$ cat src/rtl/muldiv_ctrl_if.sv
// muldiv_ctrl_if
//   Request/result bundle between the execute stage and the multiply/divide
//   sequencer that owns the HI/LO register pair.
//
//   Handshake: `start` is a request strobe and `busy` is the inverted ready.
//   An operation transfers at a rising clk edge where start=1 and busy=0.
//   When busy=1, start is ignored and not queued. op/a/b only need to be
//   valid in that transfer cycle. `done` pulses for one cycle once HI/LO hold
//   the new result. wr_hi/wr_lo (MTHI/MTLO) only take effect in an idle
//   cycle with start=0.
//
//   Signals (master = requester, slave = sequencer):
//     start  m->s  1   operation request strobe
//     op     m->s  2   00 MULT, 01 MULTU, 10 DIV, 11 DIVU
//     a      m->s  32  multiplicand / dividend
//     b      m->s  32  multiplier / divisor
//     wr_hi  m->s  1   MTHI write enable
//     wr_lo  m->s  1   MTLO write enable
//     wdata  m->s  32  MTHI/MTLO data
//     busy   s->m  1   operation in flight, HI/LO not valid
//     done   s->m  1   one-cycle pulse, HI/LO just updated by an operation
//     hi     s->m  32  HI register
//     lo     s->m  32  LO register
interface muldiv_ctrl_if;
  logic        start;
  logic [1:0]  op;
  logic [31:0] a;
  logic [31:0] b;
  logic        wr_hi;
  logic        wr_lo;
  logic [31:0] wdata;
  logic        busy;
  logic        done;
  logic [31:0] hi;
  logic [31:0] lo;

  modport master (
    output start, op, a, b, wr_hi, wr_lo, wdata,
    input  busy, done, hi, lo
  );

  modport slave (
    input  start, op, a, b, wr_hi, wr_lo, wdata,
    output busy, done, hi, lo
  );
endinterface

$ cat src/rtl/muldiv_ctrl.sv
// muldiv_ctrl
//   Iterative MULT/MULTU/DIV/DIVU sequencer owning HI/LO. Multiplies use
//   shift-add (one multiplier bit per cycle), divides use restoring radix-2
//   (one quotient bit per cycle). Signed ops run on magnitudes and the signs
//   are applied in a final FIX cycle. 34-cycle issue interval.
//
//   Optional feature macro: MULDIV_FAST_MULT_EN. When defined, MULT/MULTU
//   complete in one cycle through a 64-bit multiplier and never raise busy;
//   divides are unchanged.
//
//   Ports:
//     clk        in   rising-edge clock
//     reset      in   synchronous active-high reset
//     bus        slave modport of muldiv_ctrl_if (request, MTHI/MTLO, results)
//     dbg_state  out  current FSM state (0 IDLE, 1 RUN, 2 FIX)
module muldiv_ctrl (
  input  logic           clk,
  input  logic           reset,
  muldiv_ctrl_if.slave   bus,
  output logic [1:0]     dbg_state
);

  typedef enum logic [1:0] {
    IDLE = 2'd0,
    RUN  = 2'd1,
    FIX  = 2'd2
  } state_t;

  state_t      state;
  logic [5:0]  cnt;
  logic        busy_r;
  logic        done_r;
  logic [31:0] hi_r;
  logic [31:0] lo_r;

  // Multiply: acc[31:0] holds the shrinking multiplier, acc[63:32] the
  // partial product; opnd is the multiplicand magnitude.
  // Divide: acc[31:0] shifts dividend bits out at the top and quotient bits
  // in at the bottom; opnd is the divisor magnitude.
  logic [63:0] acc;
  logic [31:0] opnd;
  logic [32:0] rem;
  logic        is_div;
  logic        neg_a;
  logic        neg_b;
  logic        div_zero;

  logic        signed_op;
  logic [31:0] abs_a;
  logic [31:0] abs_b;
  logic [32:0] mul_sum;
  logic [33:0] div_shift;
  logic [33:0] div_trial;
  logic [63:0] prod;
  logic [31:0] fix_hi;
  logic [31:0] fix_lo;

`ifdef MULDIV_FAST_MULT_EN
  logic [63:0] fast_p;

  always_comb begin
    fast_p = '0;
    if (bus.op[0]) begin
      fast_p = {32'd0, bus.a} * {32'd0, bus.b};
    end else begin
      fast_p = $signed({{32{bus.a[31]}}, bus.a}) * $signed({{32{bus.b[31]}}, bus.b});
    end
  end
`endif

  always_comb begin
    signed_op = ~bus.op[0];
    abs_a     = (signed_op && bus.a[31]) ? (32'd0 - bus.a) : bus.a;
    abs_b     = (signed_op && bus.b[31]) ? (32'd0 - bus.b) : bus.b;

    mul_sum   = {1'b0, acc[63:32]} + (acc[0] ? {1'b0, opnd} : 33'd0);

    // rem never exceeds the divisor, so div_shift stays below 2^33 and
    // bit 33 of the trial difference is a reliable borrow flag.
    div_shift = {rem, acc[31]};
    div_trial = div_shift - {2'd0, opnd};

    prod      = (neg_a ^ neg_b) ? (64'd0 - acc) : acc;

    fix_hi    = prod[63:32];
    fix_lo    = prod[31:0];
    if (is_div) begin
      fix_hi = neg_a ? (32'd0 - rem[31:0]) : rem[31:0];
      fix_lo = (neg_a ^ neg_b) ? (32'd0 - acc[31:0]) : acc[31:0];
      // Divide by zero: quotient forced to all ones; the remainder path
      // already returns the dividend with its own sign.
      if (div_zero) begin
        fix_lo = 32'hFFFF_FFFF;
      end
    end
  end

  always_ff @(posedge clk) begin
    if (reset) begin
      state    <= IDLE;
      cnt      <= 6'd0;
      busy_r   <= 1'b0;
      done_r   <= 1'b0;
      hi_r     <= 32'd0;
      lo_r     <= 32'd0;
      acc      <= 64'd0;
      opnd     <= 32'd0;
      rem      <= 33'd0;
      is_div   <= 1'b0;
      neg_a    <= 1'b0;
      neg_b    <= 1'b0;
      div_zero <= 1'b0;
    end else begin
      case (state)
        IDLE: begin
          done_r <= 1'b0;
          if (bus.start) begin
`ifdef MULDIV_FAST_MULT_EN
            if (!bus.op[1]) begin
              hi_r   <= fast_p[63:32];
              lo_r   <= fast_p[31:0];
              done_r <= 1'b1;
            end else begin
`endif
              is_div   <= bus.op[1];
              neg_a    <= signed_op & bus.a[31];
              neg_b    <= signed_op & bus.b[31];
              div_zero <= (bus.b == 32'd0);
              rem      <= 33'd0;
              cnt      <= 6'd32;
              busy_r   <= 1'b1;
              state    <= RUN;
              if (bus.op[1]) begin
                acc  <= {32'd0, abs_a};
                opnd <= abs_b;
              end else begin
                acc  <= {32'd0, abs_b};
                opnd <= abs_a;
              end
`ifdef MULDIV_FAST_MULT_EN
            end
`endif
          end else begin
            if (bus.wr_hi) hi_r <= bus.wdata;
            if (bus.wr_lo) lo_r <= bus.wdata;
          end
        end

        RUN: begin
          if (is_div) begin
            if (div_trial[33]) begin
              rem <= div_shift[32:0];
              acc <= {acc[63:32], acc[30:0], 1'b0};
            end else begin
              rem <= div_trial[32:0];
              acc <= {acc[63:32], acc[30:0], 1'b1};
            end
          end else begin
            acc <= {mul_sum, acc[31:1]};
          end
          cnt <= cnt - 6'd1;
          if (cnt == 6'd1) begin
            state <= FIX;
          end
        end

        FIX: begin
          hi_r   <= fix_hi;
          lo_r   <= fix_lo;
          busy_r <= 1'b0;
          done_r <= 1'b1;
          state  <= IDLE;
        end

        default: begin
          state  <= IDLE;
          busy_r <= 1'b0;
          done_r <= 1'b0;
        end
      endcase
    end
  end

  assign bus.busy  = busy_r;
  assign bus.done  = done_r;
  assign bus.hi    = hi_r;
  assign bus.lo    = lo_r;
  assign dbg_state = state;

endmodule

$ cat src/flat_wrapper.sv
// flat-port wrapper written by rule: the top's interface ports become plain ports
module muldiv_ctrl_flat 
  (clk, reset, dbg_state, bus_start, bus_op, bus_a, bus_b, bus_wr_hi, bus_wr_lo, bus_wdata, bus_busy, bus_done, bus_hi, bus_lo);
  muldiv_ctrl_if bus_i ();
  input  logic clk;
  input  logic reset;
  output logic [1:0] dbg_state;
  input wire logic [$bits(bus_i.start)-1:0] bus_start;
  input wire logic [$bits(bus_i.op)-1:0] bus_op;
  input wire logic [$bits(bus_i.a)-1:0] bus_a;
  input wire logic [$bits(bus_i.b)-1:0] bus_b;
  input wire logic [$bits(bus_i.wr_hi)-1:0] bus_wr_hi;
  input wire logic [$bits(bus_i.wr_lo)-1:0] bus_wr_lo;
  input wire logic [$bits(bus_i.wdata)-1:0] bus_wdata;
  output wire logic [$bits(bus_i.busy)-1:0] bus_busy;
  output wire logic [$bits(bus_i.done)-1:0] bus_done;
  output wire logic [$bits(bus_i.hi)-1:0] bus_hi;
  output wire logic [$bits(bus_i.lo)-1:0] bus_lo;
  assign bus_i.start = bus_start;
  assign bus_i.op = bus_op;
  assign bus_i.a = bus_a;
  assign bus_i.b = bus_b;
  assign bus_i.wr_hi = bus_wr_hi;
  assign bus_i.wr_lo = bus_wr_lo;
  assign bus_i.wdata = bus_wdata;
  assign bus_busy = bus_i.busy;
  assign bus_done = bus_i.done;
  assign bus_hi = bus_i.hi;
  assign bus_lo = bus_i.lo;
  muldiv_ctrl u_core (.clk(clk), .reset(reset), .bus(bus_i), .dbg_state(dbg_state));
endmodule
$ cat config.mk
export PLATFORM = asap7
export DESIGN_NAME = muldiv_ctrl_flat
export DESIGN_NICKNAME = d
export VERILOG_FILES = /design/src/rtl/muldiv_ctrl_if.sv /design/src/rtl/muldiv_ctrl.sv /design/src/flat_wrapper.sv
export SDC_FILE = /design/constraint.sdc
export NUM_CORES = 1
export LEC_CHECK = 0
export BUFFER_PORTS_ARGS = -buffer_cell BUFx2_ASAP7_75t_R
export CORE_MARGIN = 3
export CORE_UTILIZATION = 60
export CORNER = TC
export DETAILED_ROUTE_END_ITERATION = 10
export PLACE_DENSITY = 0.85
export SYNTH_ARGS = -nofsm -noshare
export SYNTH_HDL_FRONTEND = slang
export SYNTH_SLANG_ARGS = --single-unit
$ cat constraint.sdc
# times in ps, capacitances in fF
create_clock -name clk -period 550 [get_ports clk]
set_input_delay 110 -clock clk [delete_from_list [all_inputs] [get_ports clk]]
set_output_delay 110 -clock clk [all_outputs]
set_load 2 [all_outputs]
# --- Word level (Yosys, flattened, before mapping) ---
# Index checks and enable logic that the tools add are counted.
# W data, S select, Z words.
word_totals:
  reg_bits: 207
  in_bits: 103
  out_inout_bits: 68
  wordCells: 84
classes:
  n_reduce_logical: 14
  n_mux: 33
  bitwise_logic: 5
  addsub: 8
  eq_ne: 10
op_table:
  columns: ["op", "count"]
  rows:
  - ["$mux W32", 14]
  - ["$mux W64", 3]
  - ["$pmux W32 S2", 2]
  - ["$pmux W64 S2", 1]
  - ["$sub A1 B32 Y32 const A", 4]
  - ["$mux W33", 3]
  - ["$pmux W33 S2", 1]
  - ["$sub A1 B64 Y64 const A", 1]
  - ["$sub A34 B32 Y34", 1]
  - ["$add A32 B33 Y33", 1]
  - ["$logic_not A32 Y1", 1]
  - ["$pmux W6 S2", 1]
  - ["$reduce_and A3 Y1", 4]
  - ["$ne A2 B2 Y1 const B", 5]
  - ["$reduce_and A2 Y1", 4]
  - ["$eq A6 B1 Y1 const B", 1]
  - ["$mux W6", 1]
  - ["$sub A6 B1 Y6 const B", 1]
  - ["$mux W2", 2]
  - ["$ne A2 B1 Y1 const B", 2]
  - ["$pmux W1 S2", 2]
  - ["$pmux W2 S2", 1]
  - ["$reduce_bool A2 Y1", 2]
  - ["$and A1 B1 Y1", 2]
  - ["other kinds (7)", 10]

# --- Longest topological paths before layout ---
# Gate-level depths: netlist (run 1).
depth:
  word_depth: 6
  mapped_depth: 16
  ltp_nobuf: 13

# --- Least setup slack after synthesis (run 1) ---
# Ideal clock, no wire load.
synth_timing:
  path_kind: "input to register"
  from: "input bus_b[4]"
  to: "register u_core.acc[30]"
  t_required_ps: 529.9
  arrival_time_ps: 507.9
  setup_slack_ps: 22.0
  setup_ps: 20.1
  path_buffers: 0
  stages: 10
  cell_sequence: "OR5x1 -> OR5x1 -> OR4x1 -> OR4x1 -> OR3x1 -> OR3x1 -> AND2x2 -> XOR2x2 -> AO221x1 -> OA211x2"
synth_between:
  elab_chain_cells: 5
synth_lines:
  columns: ["item", "line_no", "source"]
  rows:
  - ["start: declaration", "flat_wrapper.sv:11", "input wire logic [$bits(bus_i.b)-1:0] bus_b;"]
  - ["$sub A1 B32 Y32", "muldiv_ctrl.sv:74", "abs_b = (signed_op && bus.b[31]) ? (32'd0 - bus.b) : bus.b;"]
  - ["$mux W32", "muldiv_ctrl.sv:74", null]
  - ["$mux W32", "muldiv_ctrl.sv:133", "if (bus.op[1]) begin"]
  - ["$mux W64", "muldiv_ctrl.sv:117", "if (bus.start) begin"]
  - ["$pmux W64 S2", "muldiv_ctrl.sv:114", "case (state)"]
  - ["end signal: assignment", "muldiv_ctrl.sv:134", "acc <= {32'd0, abs_a};"]
  - ["end signal: assignment", "muldiv_ctrl.sv:137", "acc <= {32'd0, abs_b};"]
  - ["end signal: assignment", "muldiv_ctrl.sv:153", "acc <= {acc[63:32], acc[30:0], 1'b0};"]
  - ["end: declaration", "muldiv_ctrl.sv:40", "logic [63:0] acc;"]
# No other way between the ends. The select of a mux whose other input is x is not followed.
# A chain may end at the register's enable or synchronous reset.

# --- Worst setup path after layout (run 1) ---
layout_timing:
  from: "register u_core.acc[0]"
  to: "register u_core.acc[62]"
layout_between:
  elab_chain_cells: 4
layout_lines:
  columns: ["item", "line_no", "source"]
  rows:
  - ["$mux W32", "muldiv_ctrl.sv:76", "mul_sum = {1'b0, acc[63:32]} + (acc[0] ? {1'b0, opnd} : 33'd0);"]
  - ["$add A32 B33 Y33", "muldiv_ctrl.sv:76", null]
  - ["$mux W64", "muldiv_ctrl.sv:150", "if (is_div) begin"]
  - ["$pmux W64 S2", "muldiv_ctrl.sv:114", null]
# No other way between the ends. The select of a mux whose other input is x is not followed.

==> results of run 1 <==
## worst register-to-register path, stage delays in order (launching register included)
cell and delay [ps]:
DFFHQNx3 96, BUFx10 47, BUFx6f 83, AO21x1 32, AO21x1 25, OA21x2 27
OA21x2 25, OA221x2 40, OA222x2 38, OAI22x1 18, XNOR2x2 38, AO32x1 30
## cells by family after synthesis
kind of cell,Yosys count,synth area share
buffers and inverters,432,0.0860
AO/OA/AOI/OAI,772,0.296
adder cells (fa/ha/maj),36,0.0160
flip-flops,207,0.202
XOR/XNOR,286,0.153
AND/OR/NAND/NOR,812,0.247
## registers in the layout, indices dropped and copies added, names as in the netlist
register / cells
u_core.acc: 64
u_core.bus.busy: 1
u_core.bus.done: 1
u_core.bus.hi: 32
u_core.bus.lo: 32
u_core.cnt: 6
u_core.dbg_state: 2
u_core.div_zero: 1
u_core.is_div: 1
u_core.neg_a: 1
u_core.neg_b: 1
u_core.opnd: 32
u_core.rem: 33
## stage by stage
stage | setup WS [ps] | power, µW
detailed placement | 7.25 | 1090
finish | 43.2 | 1450
CTS | 57.5 | 1450
floorplan | 22.0 | 996
global placement | 10.2 | 1080
global route | 38.3 | 1480
## Yosys cell counts, types with 21 or more instances
| cell type | number |
|---|---|
| AND4x1 | 47 |
| OA211x2 | 124 |
| AND2x2 | 151 |
| OAI22x1 | 61 |
| AND3x1 | 114 |
| AO32x1 | 23 |
| NOR2x1 | 108 |
| OA21x2 | 144 |
| AOI211x1 | 21 |
| AOI21x1 | 29 |
| AO21x1 | 247 |
| NAND2x1 | 128 |
| BUFx2 | 229 |
| OAI21x1 | 26 |
| OR3x1 | 124 |
| OR4x1 | 31 |
| INVx1 | 200 |
| OR2x2 | 66 |
| XNOR2x2 | 237 |
| AO221x1 | 40 |
| MAJx2 | 35 |
| DFFHQNx1 | 207 |
| XOR2x2 | 47 |
## power by group
group	total (µW)	internal, µW	leakage (µW)	switching (µW)
sequential	522	486	0.0463	35.5
combinational	562	280	0.251	281
clock	370	196	0.00836	175
## metal layers
layer,up-vias,GRT usage
M2,13433,0.274
M1,9009,-
M7,-,0
M3,2534,0.232
M4,188,0.0477
M6,0,0
M5,2,0.0238
## path summary, 6_finish.rpt
check,slack (ps),endpoint,depth (start not counted)
setup / recovery,43,u_core.acc[62]$_SDFFE_PP0P_,11
hold / removal,58,u_core.opnd[27]$_SDFFE_PP0P_,3
setup reg to reg,43,u_core.acc[62]$_SDFFE_PP0P_,11
hold reg to reg,59,u_core.rem[17]$_SDFFE_PP0P_,1
## cell type report
class / count / area [µm²]
Inverter: 200 / 8.79
Multi-Input combinational cell: 1906 / 213
Sequential cell: 207 / 60.4
Tap cell: 162 / 4.72
Fill cell: 2452 / 174
Clock inverter: 6 / 0.758
Timing Repair Buffer: 259 / 20.6
Clock buffer: 17 / 4.93
==> results by group, run 1 <==
Synthesis
  – Average cell area after synthesis: 0.118 µm²
  – Largest area contributor in the netlist: DFFHQNx1
  – Fraction of registers with async set or reset after synthesis: 0
  – Yosys reg bits: 207
  – Post-synthesis instance area: 299 µm²
  – Synth top area share: 0.202
  – Area contributors post-synth: DFFHQNx1 (20%), XNOR2x2 (13%), AO21x1 (7.2%)
  – Synth warn: 1
  – Syn nets: 2649
  – Number of instances in the synthesized netlist: 2545
  – Most used flip-flop cell after synthesis: DFFHQNx1
  – Unique masters post-synth: 42
  – Post-synthesis sequential area ratio: 0.202

STA
  – Accumulated negative setup slack: 0 ps
  – Final hold slack: 58.1 ps
  – Final hold violation count: 0
  – Count of final setup violators: 0
  – Final worst-path cycle share: 0.921
  – Final setup skew: 8.93 ps
  – Maximum frequency from static timing analysis: 1.97 GHz
  – Total count of max-transition violations in the final report: 0
  – Final worst path period need: 507 ps
  – Unrepaired setup endpoints after global routing: false
  – Measured slew at the worst slew-check pin: 223 ps
  – Worst slew margin relative to its limit: 0.304

Placement
  – Placed cell area: 308 µm²
  – Port Buffer Count: 170
  – Detail Placement HPWL: 6720 µm
  – # placed instances: 2734
  – RePlAce Congestion: 0.650

Clock tree
  – Sink count of the clock tree: 207
  – Clock-pin slew reported for the worst setup and hold paths after clock tree synthesis: 17 ps
  – CTS tree: done
  – Clock buffer count from CTS: 14
  – Clock Root Buffer: BUFx8
  – # hold bufs at CTS: 0
  – Post-cts resize count: 0
  – Insertion delay of the later-clocked pin in the worst-skew pair: 86 ps
  – Clk buf depth: 3
  – Buffer count from post-CTS setup fixing: 0
  – CTS H-tree depth: 1

Critical path
  – Critical path class: flop to flop
  – Reg2Reg Launch Point: u_core.acc[0]$_SDFFE_PP0P_
  – Crit end category: flop
  – Maximum fanout along the worst path: 57
  – Arrival time at the worst endpoint: 583 ps
  – Highest cell delay on the worst timing path: 96 ps
  – Worst-path cell chain: BUFx10, BUFx6f, AO21x1, AO21x1, OA21x2, OA21x2, OA221x2, OA222x2, OAI22x1, XNOR2x2, AO32x1
  – Critical path buffers and inverters: 2
  – Slowest cell on crit path: DFFHQNx3
  – Worst Setup SP: u_core.acc[0]$_SDFFE_PP0P_
  – Required time worst endpoint: 626 ps
  – Kind of cell adding the most delay to the critical path: compound AO/OA/AOI/OAI gates
  – Startpoint types: flop

Drt
  – Total routed wirelength: 8460 µm
  – M4 wire len: 1560 µm
  – Antenna violation net count after detailed routing: 0
  – Mean number of vias per cell: 9.13
  – Average wire length per cell after detail routing: 3.07 µm
  – DRT iter0 DRCs: 922
  – Highest routed metal layer: M6
  – Routed length on M2: 2750 µm
  – Detailed-route DRC error count: 0
  – DR WL M3: 3890 µm
  – Total iterations of the first detailed-routing run: 5
  – Vias post-DR: 25166

Cells and area
  – Number of nets in the layout: 2692
  – Share of final-layout standard cells stronger than drive strength 1: 0.435
  – Area Overhead vs Synth: 4.70%
  – Post-layout util: 0.643
  – Commonest non-fill, non-tap cell in the layout: AO21x1
  – Commonest cells after routing, fill and taps aside: AO21x1 (247), XNOR2x2 (237), DFFHQNx1 (205), INVx1 (198), BUFx2 (170)
  – Summed area of non-filler cells in the final layout: 313 µm²
  – Non-filler cells in the finished layout: 2757
  – Total inserted antenna cells: 0

Run status
  – Result of the run: completed

Floorplan
  – Floorplan die area: 803 µm²
  – Total number of placement rows: 81
  – Initial Utilization: 0.614
  – Die Y: 28.3 µm
  – Die width: 28.3 µm
  – Area of the placeable core: 488 µm²
  – I/O pin total: 171

Min path
  – Hold Crit Start: bus_b[27]
  – Class of the tightest hold or removal check: input pin to flop

Power
  – Leakage power of the design: 0.306 µW
  – Highest ir drop seen on vdd: 0.00245 V
  – Power density normalized to cell area: 4640 nW/µm²

Global route
  – Global-route wire length before repair: 12200 µm
  – Pin count of the biggest net entering global routing: 72
  – Overall routing resource usage: 0.119
  – Grt total ovfl: 0
  – Via count of the first global-routing pass: 20960

Flow run
  – Number of max-capacitance violations reported: 0
(Power assumes the default switching activity.)
==> run 2: changes to the inputs <==
--- a/config.mk
+++ b/config.mk
@@ -5,12 +5,14 @@
 export SDC_FILE = /design/constraint.sdc
 export NUM_CORES = 1
 export LEC_CHECK = 0
+export ABC_CLOCK_PERIOD_IN_PS = 550
 export BUFFER_PORTS_ARGS = -buffer_cell BUFx2_ASAP7_75t_R
 export CORE_MARGIN = 3
 export CORE_UTILIZATION = 60
 export CORNER = TC
 export DETAILED_ROUTE_END_ITERATION = 10
 export PLACE_DENSITY = 0.85
+export RECOVER_POWER = 100
 export SYNTH_ARGS = -nofsm -noshare
 export SYNTH_HDL_FRONTEND = slang
 export SYNTH_SLANG_ARGS = --single-unit
==> run 2 against run 1 <==
Critical path depth did not move; largest power group unchanged; count of clock-buffer cells in the layout did not move; worst hold slack improved by 0.57 ps; clock power barely moved; wire length barely moved; design area barely moved; worst setup slack got worse by 18 ps.
==> results by group, run 2 (synthesis results as in run 1) <==
Global route
  – Global-route wire length before repair: 12200 µm (unchanged)
  – Via count of the first global-routing pass: 20960 (unchanged)
  – M3 capacity usage during global routing: 0.232 (unchanged)
  – Layer with the highest usage after global routing: M2
  – Pin count of the biggest net entering global routing: 72 (unchanged)
  – Overall routing resource usage: 0.119 (unchanged)
  – M2 track demand over resource: 0.274 (unchanged)
  – M4 usage: 0.0477 (unchanged)
  – Grt total ovfl: 0 (unchanged)

Critical path
  – Kind of cell adding the most delay to the critical path: simple AND/OR/NAND/NOR gates
  – Worst Setup SP: u_core.acc[0]$_SDFFE_PP0P_
  – Arrival time at the worst endpoint: 594 ps (+11 ps)
  – Critical path class: flop to flop
  – Reg2Reg Launch Point: u_core.acc[0]$_SDFFE_PP0P_
  – Crit end category: flop
  – Slowest cell on crit path: DFFHQNx1
  – Critical path depth: 11 (unchanged)
  – Crit path to: u_core.acc[57]$_SDFFE_PP0P_
  – Startpoint types: flop
  – Critical path buffers and inverters: 2 (unchanged)
  – Highest cell delay on the worst timing path: 105 ps (+9 ps)
  – Worst R2R End: u_core.acc[57]$_SDFFE_PP0P_
  – R2r setup slk: 26 ps (-18 ps)
  – Maximum fanout along the worst path: 57 (unchanged)
  – Worst-path cell chain: BUFx10, BUFx6f, NOR3x1, OR4x1, AO21x1, OR2x2, OA21x2, OA21x2, XOR2x2, OAI22x1, AND2x2
  – Required time worst endpoint: 620 ps (-6 ps)
  – Crit-path most repeated cell: OA21x2
  – R2r worst-path depth: 11 (unchanged)

Cells and area
  – Fill cell count: 2456 (+0.16%)
  – Number of nets in the layout: 2692 (unchanged)
  – Total inserted antenna cells: 0 (unchanged)
  – Largest registers ranked by flip-flop count: u_core.acc: 64 flops, u_core.rem: 33 flops
  – Flip-flop count of the largest register, all copies and words added: 64 (unchanged)
  – Area Overhead vs Synth: 4.61% (about the same)
  – Commonest cells after routing, fill and taps aside: AO21x1 (247), XNOR2x2 (237), DFFHQNx1 (206), INVx1 (198), BUFx2 (184)
  – Storage element area: 60.4 µm² (about the same)
  – Combined area of the multi-input logic cells: 213 µm² (unchanged)
  – Commonest non-fill, non-tap cell in the layout: AO21x1
  – Share of final-layout standard cells stronger than drive strength 1: 0.434 (about the same)
  – Largest register by flop count: u_core.acc

Drt
  – Mean number of vias per cell: 9.13 (about the same)
  – DR WL M3: 3880 µm (-0.23%)
  – Detailed-route DRC error count: 0 (unchanged)
  – Antenna violation net count after detailed routing: 0 (unchanged)
  – M4 wire len: 1550 µm (-0.32%)
  – Vias post-DR: 25158 (-0.032%)
  – Average wire length per cell after detail routing: 3.07 µm (about the same)
  – Total routed wirelength: 8460 µm (about the same)
  – Routed length on M2: 2770 µm (+0.54%)
  – Total iterations of the first detailed-routing run: 4 (-1)
  – DRT iter0 DRCs: 897 (-2.7%)

Power
  – Highest ir drop seen on vdd: 0.00246 V (+0.31%)
  – Power density normalized to cell area: 4640 nW/µm² (about the same)
  – Leakage power of the design: 0.305 µW (-0.31%)

Placement
  – RePlAce Congestion: 0.650 (unchanged)
  – Detail Placement HPWL: 6720 µm (unchanged)
  – Port Buffer Count: 170 (unchanged)

Clock tree
  – Post-cts resize count: 0 (unchanged)
  – Buffer count from post-CTS setup fixing: 0 (unchanged)
  – Clk buf depth: 3 (unchanged)
  – CTS H-tree depth: 1 (unchanged)
  – # hold bufs at CTS: 0 (unchanged)
  – Clock buffer count from CTS: 14 (unchanged)
  – Insertion delay of the later-clocked pin in the worst-skew pair: 85 ps (about the same)
  – Sink count of the clock tree: 207 (unchanged)
  – CTS tree: done
  – Clock-pin slew reported for the worst setup and hold paths after clock tree synthesis: 18 ps (about the same)
  – Clock Root Buffer: BUFx8

Run status
  – Result of the run: completed

STA
  – Unrepaired setup endpoints after global routing: false
  – Maximum frequency from static timing analysis: 1.91 GHz (-3.4%)
  – Total count of max-transition violations in the final report: 0 (unchanged)
  – Final setup skew: 8.86 ps (-0.0712 ps)
  – Final worst path period need: 524 ps (+17.7 ps)
  – Count of final setup violators: 0 (unchanged)
  – Final hold violation count: 0 (unchanged)
  – Measured slew at the worst slew-check pin: 213 ps (-9.28 ps)
  – Accumulated negative setup slack: 0 ps (unchanged)
  – Worst slew margin relative to its limit: 0.333 (+0.0290)
  – Final hold slack: 58.6 ps (+0.574 ps)
  – Final worst-path cycle share: 0.954 (+0.0322)

Floorplan
  – Total number of placement rows: 81 (unchanged)
  – Initial Utilization: 0.614 (unchanged)
  – Area of the placeable core: 488 µm² (unchanged)
  – I/O pin total: 171 (unchanged)
  – Die width: 28.3 µm (unchanged)
  – Die Y: 28.3 µm (unchanged)
  – Floorplan die area: 803 µm² (unchanged)

Min path
  – Worst hold path stage count: 3 (unchanged)
  – Class of the tightest hold or removal check: input pin to flop

Flow run
  – Number of max-capacitance violations reported: 0 (unchanged)
[run 2: report_power, final]
part           internal (µW)  switching, µW
sequential               486           35.6
clock                    196            175
combinational            280            282
total                    961            492
[run 2: layer usage]
layer / up-vias / part of all wire
M7: - / 0.00035
M6: 2 / 0.00035
M5: 4 / 0.029
M4: 191 / 0.18
M3: 2571 / 0.46
M2: 13381 / 0.33
M1: 9009 / -
[run 2: worst reg2reg max path, stage delays in order, from the launching register on]
cell,delay (ps)
DFFHQNx1,105
BUFx10,57
BUFx6f,81
NOR3x1,33
OR4x1,54
AO21x1,34
OR2x2,26
OA21x2,26
OA21x2,26
XOR2x2,27
OAI22x1,13
AND2x2,28
[run 2: final cells by class]
type / instances / share of cell area
Clock buffer: 17 / 0.0157
Clock inverter: 6 / 0.00242
Inverter: 200 / 0.0281
Multi-Input combinational cell: 1906 / 0.681
Sequential cell: 207 / 0.193
Tap cell: 162 / 0.0151
Timing Repair Buffer: 259 / 0.0649
[run 2: metrics by stage]
stage               power, µW  cell area, µm²  cells  worst slack (ps)   util
detailed placement       1090             308   2734              7.25  0.631
finish                   1450             313   2757              25.5  0.642
CTS                      1450             313   2757              57.5  0.643
global placement         1080             308   2734              10.2  0.631
global route             1480             313   2757              20.5  0.642
floorplan                 996             299   2545              22.0      -
[run 2: worst min path at each step]
stage / from / end
after floorplan: u_core.rem[20]$_SDFFE_PP0P_ / u_core.rem[20]$_SDFFE_PP0P_
after global placement: u_core.rem[17]$_SDFFE_PP0P_ / u_core.rem[17]$_SDFFE_PP0P_
after detailed placement: u_core.rem[17]$_SDFFE_PP0P_ / u_core.rem[17]$_SDFFE_PP0P_
after CTS: bus_b[27] / u_core.opnd[27]$_SDFFE_PP0P_
after global routing: bus_b[27] / u_core.opnd[27]$_SDFFE_PP0P_
final: bus_b[27] / u_core.opnd[27]$_SDFFE_PP0P_
==> run 3: changes to the inputs <==
--- a/config.mk
+++ b/config.mk
@@ -5,6 +5,7 @@
 export SDC_FILE = /design/constraint.sdc
 export NUM_CORES = 1
 export LEC_CHECK = 0
+export ABC_AREA = 1
 export ABC_CLOCK_PERIOD_IN_PS = 550
 export BUFFER_PORTS_ARGS = -buffer_cell BUFx2_ASAP7_75t_R
 export CORE_MARGIN = 3
==> run 3 against run 2 <==
The flow now finishes with violations (max-slew violations); design area grew 14%; core utilization shrank 0.54 points; sequential power grew 0.8%; critical path type unchanged; register-to-register slack gained 17 ps; sequential share of layout area shrank 2.3 points; highest routed layer is now M6.
==> results by group, run 3 <==
Run status
  – Result of the run: finished, violations left
  – Failing checks: max-slew violations

Critical path
  – Arrival time at the worst endpoint: 576 ps (-18 ps)
  – Critical path buffers and inverters: 1 (-1)
  – Crit end category: flop
  – Slowest cell on crit path: BUFx2
  – Worst-path cell chain: BUFx2, NAND2x1, NOR2x1, NAND3x1, NOR3x1, NAND2x1, AOI21x1, NAND3x1, OAI21x1, NOR2x1, OAI21x1, AOI21x1
  – Maximum fanout along the worst path: 41 (-28%)
  – Kind of cell adding the most delay to the critical path: simple AND/OR/NAND/NOR gates
  – Reg2Reg Launch Point: u_core.acc[0]$_SDFFE_PP0P_
  – Critical path class: flop to flop
  – Highest cell delay on the worst timing path: 80 ps (-25 ps)
  – Startpoint types: flop
  – Required time worst endpoint: 618 ps (-2 ps)
  – Worst Setup SP: u_core.acc[0]$_SDFFE_PP0P_

Cells and area
  – Largest register by flop count: u_core.acc
  – Largest registers ranked by flip-flop count: u_core.acc: 64 flops, u_core.rem: 33 flops
  – Commonest cells after routing, fill and taps aside: INVx1 (468), NAND2x1 (363), AOI21x1 (339), NOR2x1 (241), OA21x2 (217)
  – Non-filler cells in the finished layout: 3390 (+23%)
  – Flip-flop count of the largest register, all copies and words added: 64 (unchanged)
  – Number of nets in the layout: 3313 (+23%)
  – Commonest non-fill, non-tap cell in the layout: INVx1
  – Total inserted antenna cells: 0 (unchanged)
  – Share of final-layout standard cells stronger than drive strength 1: 0.245 (-0.189)
  – Area Overhead vs Synth: 4.29%

STA
  – Unrepaired setup endpoints after global routing: false
  – Worst slew margin relative to its limit: -0.138 (-0.471)
  – Maximum frequency from static timing analysis: 1.97 GHz (+3.3%)
  – Final worst-path cycle share: 0.923 (-0.0302)
  – Accumulated negative setup slack: 0 ps (unchanged)
  – Final worst path period need: 508 ps (-16.6 ps)
  – Final setup skew: 11.3 ps (+2.41 ps)
  – Total count of max-transition violations in the final report: 44 (+44)
  – Measured slew at the worst slew-check pin: 364 ps (+151 ps)
  – Count of final setup violators: 0 (unchanged)
  – Final hold violation count: 0 (unchanged)

Clock tree
  – Clock buffer count from CTS: 14 (unchanged)
  – CTS H-tree depth: 1 (unchanged)
  – Post-cts resize count: 0 (unchanged)
  – Buffer count from post-CTS setup fixing: 0 (unchanged)
  – Sink count of the clock tree: 207 (unchanged)
  – Clock Root Buffer: BUFx8
  – # hold bufs at CTS: 0 (unchanged)
  – CTS tree: done
  – Insertion delay of the later-clocked pin in the worst-skew pair: 90 ps (+5 ps)
  – Clock-pin slew reported for the worst setup and hold paths after clock tree synthesis: 18 ps (about the same)
  – Clk buf depth: 3 (unchanged)

Synthesis
  – List of most frequent post-synthesis cells: INVx1 (470), NAND2x1 (362), AOI21x1 (339), NOR2x1 (240), OA21x2 (217)
  – Number of instances in the synthesized netlist: 3148 (+24%)
  – Unique masters post-synth: 39 (-7.1%)
  – Average cell area after synthesis: 0.108 µm² (-7.8%)
  – Largest area contributor in the netlist: DFFHQNx1
  – Syn nets: 3252 (+23%)
  – Synth warn: 1 (unchanged)
  – Synth top area share: 0.177 (-0.0249)
  – Most used flip-flop cell after synthesis: DFFHQNx1
  – Yosys reg bits: 207 (unchanged)
  – Fraction of registers with async set or reset after synthesis: 0 (unchanged)
  – Cell with the most instances after synthesis: INVx1
  – Area contributors post-synth: DFFHQNx1 (18%), AOI21x1 (12%), NAND2x1 (9.3%)
  – Post-synthesis sequential area ratio: 0.177 (-0.0249)
  – Post-synthesis instance area: 341 µm² (+14%)

Global route
  – Global-route wire length before repair: 14600 µm (+19%)
  – Grt total ovfl: 0 (unchanged)
  – Pin count of the biggest net entering global routing: 114 (+58%)
  – Overall routing resource usage: 0.128 (+0.00893)
  – Via count of the first global-routing pass: 25269 (+21%)

Drt
  – Average wire length per cell after detail routing: 2.93 µm (-4.5%)
  – M4 wire len: 1820 µm (+17%)
  – Highest routed metal layer: M6
  – Routed length on M2: 3120 µm (+13%)
  – Vias post-DR: 28799 (+14%)
  – DR WL M3: 4600 µm (+18%)
  – DRT iter0 DRCs: 649 (-28%)
  – Antenna violation net count after detailed routing: 0 (unchanged)
  – Total iterations of the first detailed-routing run: 4 (unchanged)
  – Detailed-route DRC error count: 0 (unchanged)
  – Total routed wirelength: 9930 µm (+17%)
  – Mean number of vias per cell: 8.50 (-6.9%)

Power
  – Leakage power of the design: 0.326 µW (+7.0%)
  – Power density normalized to cell area: 4450 nW/µm² (-4.2%)
  – Highest ir drop seen on vdd: 0.00243 V (-1.2%)

Placement
  – Detail Placement HPWL: 8140 µm (+21%)
  – RePlAce Congestion: 0.694 (+6.8%)
  – # placed instances: 3365 (+23%)
  – Port Buffer Count: 170 (unchanged)

Floorplan
  – I/O pin total: 171 (unchanged)
  – Initial Utilization: 0.610 (-0.00333)
  – Die Y: 29.9 µm (+5.4%)
  – Area of the placeable core: 559 µm² (+15%)
  – Total number of placement rows: 87 (+7.4%)
  – Floorplan die area: 891 µm² (+11%)
  – Die width: 29.9 µm (+5.4%)

Min path
  – Hold Crit Start: bus_wdata[24]
  – Class of the tightest hold or removal check: input pin to flop

Flow run
  – Number of max-capacitance violations reported: 0 (unchanged)
## run 3: cell count changes in the layout (fill, tap and decap cells not counted), sizes merged, moves of 121 or more
cell   delta
OAI21   +168
INV     +273
AOI21   +310
XNOR2   -213
NAND2   +241
NOR2    +140
OA211   -121
## run 3: final cells by class
cell class              count  area (µm²)
well taps                 174        5.07
multi-input cells        2288         246
repair buffers            221        17.7
clock inverters             3       0.773
flip-flops and latches    207        60.4
clock buffers              20        5.34
fillers                  2759         203
inverters                 477        21.0
## run 3: report_power, final
part           internal [µW]  switching, µW  leakage (µW)
registers                486           39.2        0.0462
logic                    274            394         0.271
clock network            209            182       0.00883
total                    969            615         0.326
## run 3: worst paths after layout
kind                            depth (start not counted)  slack [ps]                             end
worst min-delay path                                    3          49  u_core.bus.hi[24]$_SDFFE_PP0P_
worst max register to register                         12          42  u_core.bus.hi[27]$_SDFFE_PP0P_
worst max-delay path                                   12          42  u_core.bus.hi[27]$_SDFFE_PP0P_
worst min register to register                          1          59       u_core.neg_b$_SDFFE_PP0P_
## run 3: cells by family (layout without fill, tap and decap cells)
family                   Yosys count  in the layout  share of synthesized area
AO/OA/AOI/OAI                   1066           1066                      0.352
AND/OR/NAND/NOR                 1063           1063                      0.294
buffers and inverters            653            721                      0.103
flip-flops                       207            207                      0.177
XOR/XNOR                         157            157                     0.0738
adder cells (fa/ha/maj)            2              2                   0.000982
## run 3: stage by stage
stage	power, µW	setup WS (ps)	hold slack [ps]	cell area, µm²	util
after floorplan	1080	153	54.5	341	-
after global placement	1180	83.0	57.0	350	0.625
after detailed placement	1190	80.1	58.3	350	0.625
after CTS	1570	74.4	44.8	356	0.636
after global routing	1610	31.5	47.8	356	0.637
final	1580	42.1	48.5	356	0.637
## run 3: per-layer routing
layer  global-route usage  vias up
M6                      0        0
M2                  0.283    15208
M7                      0        -
M3                  0.250     2779
M4                 0.0578      299
M1                      -    10495
M5                 0.0303       18
## run 3: worst register-to-register path, delay by kind of cell, from the launching register on
family                 cells  stage delay [ps]
AND/OR/NAND/NOR            7              277
flip-flops                 1               53
buffers and inverters      1               80
AO/OA/AOI/OAI              4               77
